===== src/rtl/srl16_fifo_ctrl_if.sv =====
// Handshake and SRL16E bank signals between srl16_fifo_ctrl and its producer, consumer and SRL bank.
interface srl16_fifo_ctrl_if #(
  parameter int unsigned WIDTH = 8
);
  logic             FLUSH;
  logic             WR_EN;
  logic             FULL;
  logic             SRL_CE;
  logic [3:0]       SRL_A;
  logic [WIDTH-1:0] SRL_Q;
  logic             RD_EN;
  logic [WIDTH-1:0] DOUT;
  logic             DOUT_VALID;
  logic [4:0]       COUNT;
  logic             ALMOST_FULL;
  logic             OVERFLOW;
  logic             UNDERFLOW;

  modport slave (
    input  FLUSH, WR_EN, SRL_Q, RD_EN,
    output FULL, SRL_CE, SRL_A, DOUT, DOUT_VALID, COUNT,
           ALMOST_FULL, OVERFLOW, UNDERFLOW
  );

  modport master (
    output FLUSH, WR_EN, SRL_Q, RD_EN,
    input  FULL, SRL_CE, SRL_A, DOUT, DOUT_VALID, COUNT,
           ALMOST_FULL, OVERFLOW, UNDERFLOW
  );
endinterface


===== src/rtl/srl16_fifo_ctrl.sv =====
// Sequencer running an external SRL16E bank as a 16-deep FIFO with a FWFT output register (17 words).
// Define SRL16_FIFO_STATUS_EN to build ALMOST_FULL / OVERFLOW / UNDERFLOW; otherwise they are tied low.
module srl16_fifo_ctrl #(
  parameter int unsigned WIDTH       = 8,
  parameter int unsigned AFULL_LEVEL = 14
) (
  input  logic             CLK,
  input  logic             RST,
  srl16_fifo_ctrl_if.slave bus
);
  localparam int unsigned OCC_W  = 5;
  localparam int unsigned ADDR_W = 4;
  localparam logic [OCC_W-1:0] SRL_DEPTH = OCC_W'(16);

  if (AFULL_LEVEL < 1 || AFULL_LEVEL > 17) begin : g_afull_level_range
    $error("AFULL_LEVEL must lie in 1..17");
  end

  logic [OCC_W-1:0]  occ_q, occ_d;
  logic              dout_valid_q, dout_valid_d;
  logic [WIDTH-1:0]  dout_q, dout_d;
  logic [ADDR_W-1:0] srl_a_q, srl_a_d;
  logic              full_q, full_d;
  logic [OCC_W-1:0]  count_q, count_d;
  logic              wr_ok;
  logic              ld;

  // Handshake decode, occupancy and output-register next state
  always_comb begin
    wr_ok        = bus.WR_EN & (occ_q != SRL_DEPTH) & ~bus.FLUSH;
    ld           = (occ_q != '0) & (~dout_valid_q | bus.RD_EN) & ~bus.FLUSH;
    occ_d        = occ_q;
    dout_d       = dout_q;
    dout_valid_d = dout_valid_q;

    if (bus.FLUSH) begin
      occ_d        = '0;
      dout_valid_d = 1'b0;
    end else begin
      if (wr_ok && !ld) begin
        occ_d = occ_q + OCC_W'(1);
      end else if (ld && !wr_ok) begin
        occ_d = occ_q - OCC_W'(1);
      end
      if (ld) begin
        dout_d       = bus.SRL_Q;
        dout_valid_d = 1'b1;
      end else if (bus.RD_EN && dout_valid_q) begin
        dout_valid_d = 1'b0;
      end
    end

    // Address is registered so SRL_Q has a full cycle to settle before the load edge
    srl_a_d = (occ_d == '0) ? '0 : ADDR_W'(occ_d - OCC_W'(1));
    full_d  = (occ_d == SRL_DEPTH);
    count_d = occ_d + OCC_W'(dout_valid_d);
  end

  always_ff @(posedge CLK or posedge RST) begin
    if (RST) begin
      occ_q        <= '0;
      dout_q       <= '0;
      dout_valid_q <= 1'b0;
      srl_a_q      <= '0;
      full_q       <= 1'b0;
      count_q      <= '0;
    end else begin
      occ_q        <= occ_d;
      dout_q       <= dout_d;
      dout_valid_q <= dout_valid_d;
      srl_a_q      <= srl_a_d;
      full_q       <= full_d;
      count_q      <= count_d;
    end
  end

  // A write presented while reset is asserted must not shift the bank
  assign bus.SRL_CE     = wr_ok & ~RST;
  assign bus.SRL_A      = srl_a_q;
  assign bus.DOUT       = dout_q;
  assign bus.DOUT_VALID = dout_valid_q;
  assign bus.FULL       = full_q;
  assign bus.COUNT      = count_q;

`ifdef SRL16_FIFO_STATUS_EN
  logic afull_q, afull_d;
  logic ovf_q, ovf_d;
  logic udf_q, udf_d;

  // Sticky error flags, cleared only by FLUSH or reset
  always_comb begin
    afull_d = (count_d >= OCC_W'(AFULL_LEVEL));
    ovf_d   = ovf_q;
    udf_d   = udf_q;
    if (bus.FLUSH) begin
      ovf_d = 1'b0;
      udf_d = 1'b0;
    end else begin
      if (bus.WR_EN && (occ_q == SRL_DEPTH)) ovf_d = 1'b1;
      if (bus.RD_EN && !dout_valid_q)        udf_d = 1'b1;
    end
  end

  always_ff @(posedge CLK or posedge RST) begin
    if (RST) begin
      afull_q <= 1'b0;
      ovf_q   <= 1'b0;
      udf_q   <= 1'b0;
    end else begin
      afull_q <= afull_d;
      ovf_q   <= ovf_d;
      udf_q   <= udf_d;
    end
  end

  assign bus.ALMOST_FULL = afull_q;
  assign bus.OVERFLOW    = ovf_q;
  assign bus.UNDERFLOW   = udf_q;
`else
  assign bus.ALMOST_FULL = 1'b0;
  assign bus.OVERFLOW    = 1'b0;
  assign bus.UNDERFLOW   = 1'b0;
`endif

endmodule

===== src/flat_wrapper.sv =====
// flat-port wrapper written by rule: the top's interface ports become plain ports
module srl16_fifo_ctrl_flat 
#(
  parameter int unsigned WIDTH       = 8,
  parameter int unsigned AFULL_LEVEL = 14
)
  (CLK, RST, bus_FLUSH, bus_WR_EN, bus_SRL_Q, bus_RD_EN, bus_FULL, bus_SRL_CE, bus_SRL_A, bus_DOUT, bus_DOUT_VALID, bus_COUNT, bus_ALMOST_FULL, bus_OVERFLOW, bus_UNDERFLOW);
  srl16_fifo_ctrl_if #(.WIDTH(WIDTH)) bus_i ();
  input  logic CLK;
  input  logic RST;
  input wire logic [$bits(bus_i.FLUSH)-1:0] bus_FLUSH;
  input wire logic [$bits(bus_i.WR_EN)-1:0] bus_WR_EN;
  input wire logic [$bits(bus_i.SRL_Q)-1:0] bus_SRL_Q;
  input wire logic [$bits(bus_i.RD_EN)-1:0] bus_RD_EN;
  output wire logic [$bits(bus_i.FULL)-1:0] bus_FULL;
  output wire logic [$bits(bus_i.SRL_CE)-1:0] bus_SRL_CE;
  output wire logic [$bits(bus_i.SRL_A)-1:0] bus_SRL_A;
  output wire logic [$bits(bus_i.DOUT)-1:0] bus_DOUT;
  output wire logic [$bits(bus_i.DOUT_VALID)-1:0] bus_DOUT_VALID;
  output wire logic [$bits(bus_i.COUNT)-1:0] bus_COUNT;
  output wire logic [$bits(bus_i.ALMOST_FULL)-1:0] bus_ALMOST_FULL;
  output wire logic [$bits(bus_i.OVERFLOW)-1:0] bus_OVERFLOW;
  output wire logic [$bits(bus_i.UNDERFLOW)-1:0] bus_UNDERFLOW;
  assign bus_i.FLUSH = bus_FLUSH;
  assign bus_i.WR_EN = bus_WR_EN;
  assign bus_i.SRL_Q = bus_SRL_Q;
  assign bus_i.RD_EN = bus_RD_EN;
  assign bus_FULL = bus_i.FULL;
  assign bus_SRL_CE = bus_i.SRL_CE;
  assign bus_SRL_A = bus_i.SRL_A;
  assign bus_DOUT = bus_i.DOUT;
  assign bus_DOUT_VALID = bus_i.DOUT_VALID;
  assign bus_COUNT = bus_i.COUNT;
  assign bus_ALMOST_FULL = bus_i.ALMOST_FULL;
  assign bus_OVERFLOW = bus_i.OVERFLOW;
  assign bus_UNDERFLOW = bus_i.UNDERFLOW;
  srl16_fifo_ctrl #(.WIDTH(WIDTH), .AFULL_LEVEL(AFULL_LEVEL)) u_core (.CLK(CLK), .RST(RST), .bus(bus_i));
endmodule

===== config.mk =====
export PLATFORM = ihp-sg13g2
export DESIGN_NAME = srl16_fifo_ctrl_flat
export DESIGN_NICKNAME = d
export VERILOG_FILES = /design/src/rtl/srl16_fifo_ctrl_if.sv /design/src/rtl/srl16_fifo_ctrl.sv /design/src/flat_wrapper.sv
export SDC_FILE = /design/constraint.sdc
export NUM_CORES = 1
export LEC_CHECK = 0
export ABC_CLOCK_PERIOD_IN_PS = 1350
export BUFFER_PORTS_ARGS = -buffer_cell sg13g2_buf_2
export CORE_UTILIZATION = 32
export CTS_CLUSTER_SIZE = 7
export DETAILED_ROUTE_END_ITERATION = 12
export GPL_ROUTABILITY_DRIVEN = 0
export GPL_TIMING_DRIVEN = 0
export SYNTH_ARGS = -nofsm -noshare
export SYNTH_HDL_FRONTEND = slang
export SYNTH_SLANG_ARGS = --single-unit

===== constraint.sdc =====
create_clock -name CLK -period 1.35 [get_ports CLK]
set_clock_uncertainty 0.05 [all_clocks]
set_input_delay 0.405 -clock CLK [delete_from_list [all_inputs] [get_ports CLK]]
set_output_delay 0.405 -clock CLK [all_outputs]
set_load 0.02 [all_outputs]

* Word-level counts from Yosys, hierarchy flattened
Index checks and enable logic that the tools add are counted.
** Storage, ports and cells
- Bits in registers :: 24
- Latch bits :: 0
- Memory bits (writable) :: 0
- Bits in read-only memories :: 0
- Input port bits :: 13
- Output and inout bits :: 23
- Memories kept :: 0
** Cells by class
- Add/subtract/negate cells :: 4
- Multiply operators :: 0
- Div/mod/pow operators :: 0
- Order comparisons :: 0
- Eq/ne operators :: 2
- Shift operators :: 0
- Muxes and demuxes :: 7
- Bitwise gates (word level) :: 9
- Reduce and logical (&&, ||, !) cells :: 8
** Operator list (number)
- 5-bit 2-to-1 mux :: 3
- 5-bit by 1-bit adder with 5-bit output :: 1
- 5-bit by 1-bit adder with 5-bit output (second input constant) :: 1
- 1-bit AND :: 5
- 5-bit == test (second input constant) :: 1
- 5-bit zero test :: 1
- 5-bit inequality test (second input constant) :: 1
- 5-bit nonzero test :: 1
- 5-bit by 1-bit subtractor with 5-bit output (second input constant) :: 1
- 4-bit 2-to-1 mux :: 1
- 4-bit by 1-bit subtractor with 4-bit output (second input constant) :: 1
- 1-bit logical AND :: 3
- 1-bit 2-to-1 mux :: 3
- 1-bit inverter :: 3
- 1-bit zero test :: 2
- 2-bit AND reduction :: 1
- 1-bit OR :: 1

* Logic depth before layout (Yosys ltp)
- Depth after elaboration :: 10
- Mapped depth :: 7
- Depth with buffers taken out :: 6

* Least setup slack after synthesis
OpenSTA, ideal clock, no wires.
- Path kind :: input-to-output
- Start point :: input bus_WR_EN
- End point :: output bus_SRL_CE
- Arrival :: 919 ps
- Data required time :: 895 ps
- Slack :: -24 ps
- Stages :: 3
- Cell sequence :: buf_2 -> nand2_1 -> nor3_1
** On the way
- Cells in the longest elaborated chain, start to end :: 3
** Ends and longest elaborated chain
- from (decl) :: line flat_wrapper.sv:12 : input wire logic [$bits(bus_i.WR_EN)-1:0] bus_WR_EN;
- 1-bit AND (2 in a row) :: line srl16_fifo_ctrl.sv:30 : wr_ok = bus.WR_EN & (occ_q != SRL_DEPTH) & ~bus.FLUSH;
- 1-bit AND :: line srl16_fifo_ctrl.sv:78 : assign bus.SRL_CE = wr_ok & ~RST;
- to (decl) :: line flat_wrapper.sv:16 : output wire logic [$bits(bus_i.SRL_CE)-1:0] bus_SRL_CE;
No other way between the ends.

* Final worst setup path
- Start point :: register u_core.occ_q[4]
- End point :: output bus_SRL_CE
** On the way
- Cells in the longest elaborated chain, start to end :: 4
** Ends and longest elaborated chain
- from (decl) :: line srl16_fifo_ctrl.sv:19 : logic [OCC_W-1:0] occ_q, occ_d;
- from (signal assigned) :: line srl16_fifo_ctrl.sv:61 : occ_q <= '0;
- from (signal assigned) :: line srl16_fifo_ctrl.sv:68 : occ_q <= occ_d;
- 5-bit inequality test :: line srl16_fifo_ctrl.sv:30
- 1-bit AND (2 in a row) :: line srl16_fifo_ctrl.sv:30
- 1-bit AND :: line srl16_fifo_ctrl.sv:78
No other way between the ends.

==> results.md <==
* Total die area at 0.0149 mm^2
* Placed insts at 186
* Fin worst setup slack at 41.7 ps
* Status: finished, final reports clean
* Worst setup EP type: output port
* Mapped Area at 0.00242 mm^2
* Uppermost layer routed: Metal4
* Worst EP arrival at 850 ps
* FF+latch count, synth at 24
* DR vias at 1,223
* Number of buffers created by CTS at 5
* Tap cell count at 0
* Ratio of cells with drive above 1 in the final layout at 33.8%
* Leak at 269 nW
* Worst Path Class, Setup: flip-flop to output port
* DR WL Metal4 at 204 um
* Finished Layout Cells at 210
* First-pass detailed-route iteration total at 4
* Crit path required time at 900 ps
* Drt wl/cell at 24.0 um
* First-pass GRT wire length at 7370 um
* Antenna viol nets, final at 0
* Reg area at 0.00118 mm^2
* Die Width at 122 um
* Distinct cells, synth at 30
* Tcrit/Tclk final at 96.9%
* Pwr Total at 1.58 mW
* Layout net count at 225
* Core Box Area at 0.00719 mm^2
* Ant diodes at 0
* Routed wl Metal3 at 2220 um
* Gate Count Post-Synth at 139
* Starting Density at 33.6%
* CTS sink cnt at 24
* DRT Wirelength at 5040 um
* All-layer global routing usage at 4.53%
* Pwr/cell area at 483 mW/mm^2
* Row cnt at 22
* # DRC at 0
* P&R area growth vs syn at 35.4%
* Tightest Pin Transition at 235 ps
* Max-slew headroom at 90.6%
* F_max at 764 MHz
* Detailed placement HPWL at 3590 um
* Avg Vias per Cell at 5.82
* Worst reg2reg path endpoint: u_core.bus.SRL_A[1]$_DFF_PP0_
* Worst min-delay path category: flip-flop to flip-flop
* CP Launch Point: u_core.occ_q[4]$_DFF_PP0_
* Final core utilization at 45.6%
* Clk buf depth at 2
* Max-fanout violation count at 0
* Vias in the first global route at 1,165
* CP max FO at 5
* Clock H-tree levels at 2
* Worst hold slack at 270 ps
* CTS tree: built
* Final-report hold violation count at 0
* Fin crit period at 1310 ps
* Critical Path Sink: bus_SRL_CE
* RSZ-0062 raised after global routing: true
* Clock slew at reported path FFs at 40 ps
* Sequential fraction of the synthesis area at 48.6%
* Final setup vio count at 0
* Worst setup SP type: flip-flop
* Synth Area per Inst at 17.4 um^2
* Worst R2R Setup Slack at 50 ps
* Initial detailed-routing violation count at 167
* Pins Over Slew Limit at 0
* Max VDD drop at 3.66 mV
* Yosys Warn Count at 1
* Die height at 122 um
* Initial antenna violation count at 0
* Wl on Metal2 at 2620 um
* Worst-skew pair later-pin latency at 190 ps
* Pin count of the biggest net entering global routing at 9
* Port-buffer cells at 32
* Setup WS pre-CTS at -334 ps
* Worst Reg-to-Reg Cells at 8
* Multi-input gate area at 0.00111 mm^2
* Post-Layout Inst Area at 0.00327 mm^2
* Placed inst area at 0.00282 mm^2
* I/O pin count at 36
* Filler Cell Count at 428
* CTS root buf: buf_4
* Setup TNS at 0 ps
* Worst r2r src: u_core.occ_q[2]$_DFF_PP0_
* Max cap viols at 0
* GRT overflow at 0
-- area by class of cell --
class                      count  share of cell area, %
clock buffer                   5                   2.22
inverter                       4                  0.665
sequential                    24                   36.2
multi-input combinational     98                   34.0
timing repair buffer          69                   23.2
tie                            3                  0.665
buffer                         7                   3.05
-- routing by layer --
layer | vias to the layer above | track usage (%)
Metal1 | 639 | -
Metal2 | 535 | 11.7
Metal3 | 49 | 6.87
Metal4 | 0 | 0.0965
Metal5 | - | 0
-- synthesized netlist by cell type --
| master | count | area (um^2) |
|---|---|---|
| and2_1 | 7 | 63.5 |
| nor4_2 | 1 | 21.8 |
| nor2_1 | 10 | 72.6 |
| nand3_1 | 9 | 81.6 |
| inv_1 | 4 | 21.8 |
| xor2_1 | 2 | 29.0 |
| o21ai_1 | 7 | 63.5 |
| a21oi_2 | 1 | 14.5 |
| and3_1 | 3 | 38.1 |
| xnor2_1 | 5 | 72.6 |
| a22oi_1 | 1 | 10.8 |
| nand2b_1 | 3 | 27.2 |
| mux2_1 | 11 | 200 |
| nor4_1 | 1 | 10.9 |
| a21oi_1 | 8 | 72.6 |
| a221oi_1 | 3 | 43.5 |
| nor2_2 | 2 | 21.8 |
| nor3_1 | 5 | 45.4 |
| buf_16 | 1 | 45.4 |
| dfrbpq_1 | 24 | 1180 |
| a21o_1 | 4 | 50.8 |
| and4_1 | 1 | 14.5 |
| tielo | 1 | 7.26 |
| nand2b_2 | 1 | 14.5 |
| buf_2 | 4 | 36.3 |
| or3_1 | 1 | 12.7 |
| nand2_1 | 8 | 58.1 |
| nor2b_1 | 2 | 18.1 |
| buf_1 | 7 | 50.8 |
| nand4_1 | 2 | 21.8 |
-- power by group --
part / switching (mW) / internal (mW)
Clock: 0.141 / 0.136
Sequential: 0.0180 / 1.04
Combinational: 0.121 / 0.123
-- flip-flops by register name (all words and copies together), names as in the netlist --
name / cells
u_core.occ_q: 5
u_core.bus.SRL_A: 4
u_core.bus.DOUT_VALID: 1
u_core.bus.DOUT: 8
u_core.bus.FULL: 1
u_core.bus.COUNT: 5
-- cells in the final DEF (no fill, tap or decap), types with 8 or more instances in the layout --
| master | synthesis | layout |
|---|---|---|
| nor2_1 | 10 | 9 |
| dfrbpq_1 | 24 | 19 |
| buf_1 | 7 | 28 |
| mux2_1 | 11 | 11 |
| buf_8 | 0 | 12 |
| nand3_1 | 9 | 9 |
| buf_2 | 4 | 33 |
| a21oi_1 | 8 | 8 |
-- how the worst min path moves through the flow --
| stage | start | end | slack [ps] | cells after the start |
|---|---|---|---|---|
| floorplan | u_core.bus.DOUT[0]$_DFFE_PP0P_ | u_core.bus.DOUT[0]$_DFFE_PP0P_ | 310 | 1 |
| global placement | u_core.bus.DOUT[3]$_DFFE_PP0P_ | u_core.bus.DOUT[3]$_DFFE_PP0P_ | 260 | 1 |
| detailed placement | u_core.bus.DOUT[2]$_DFFE_PP0P_ | u_core.bus.DOUT[2]$_DFFE_PP0P_ | 260 | 1 |
| CTS | u_core.bus.DOUT[2]$_DFFE_PP0P_ | u_core.bus.DOUT[2]$_DFFE_PP0P_ | 280 | 1 |
| global route | u_core.bus.DOUT[4]$_DFFE_PP0P_ | u_core.bus.DOUT[4]$_DFFE_PP0P_ | 290 | 1 |
| finish | u_core.bus.DOUT[4]$_DFFE_PP0P_ | u_core.bus.DOUT[4]$_DFFE_PP0P_ | 270 | 1 |
-- timing repair --
action / CTS / global route
pin swaps: 13 / 18
setup endpoints to repair: 18 / 17
hold endpoints to repair: 0 / 0
setup buffers: 9 / 15
hold buffers: 0 / 0
resized for setup: 27 / 20
-- worst max-delay path, cell delays in order, from the launching register on --
cell	delay, ps
dfrbpq_2	200
buf_8	80
buf_16	70
nand3_1	50
nand2_2	70
nor3_2	90
buf_2	110
-- cell families (layout without fill, tap and decap cells) --
| family | count (synthesis) | in the layout | share of synthesized area, % |
|---|---|---|---|
| flip-flops | 24 | 24 | 48.6 |
| AND/OR/NAND/NOR | 56 | 56 | 21.6 |
| other | 1 | 3 | 0.300 |
| XOR/XNOR | 7 | 7 | 4.20 |
| AO/OA/AOI/OAI | 24 | 24 | 10.6 |
| buffers and inverters | 16 | 85 | 6.38 |
| multiplexers | 11 | 11 | 8.26 |
Note: power is estimated with default switching activity, not from simulation.
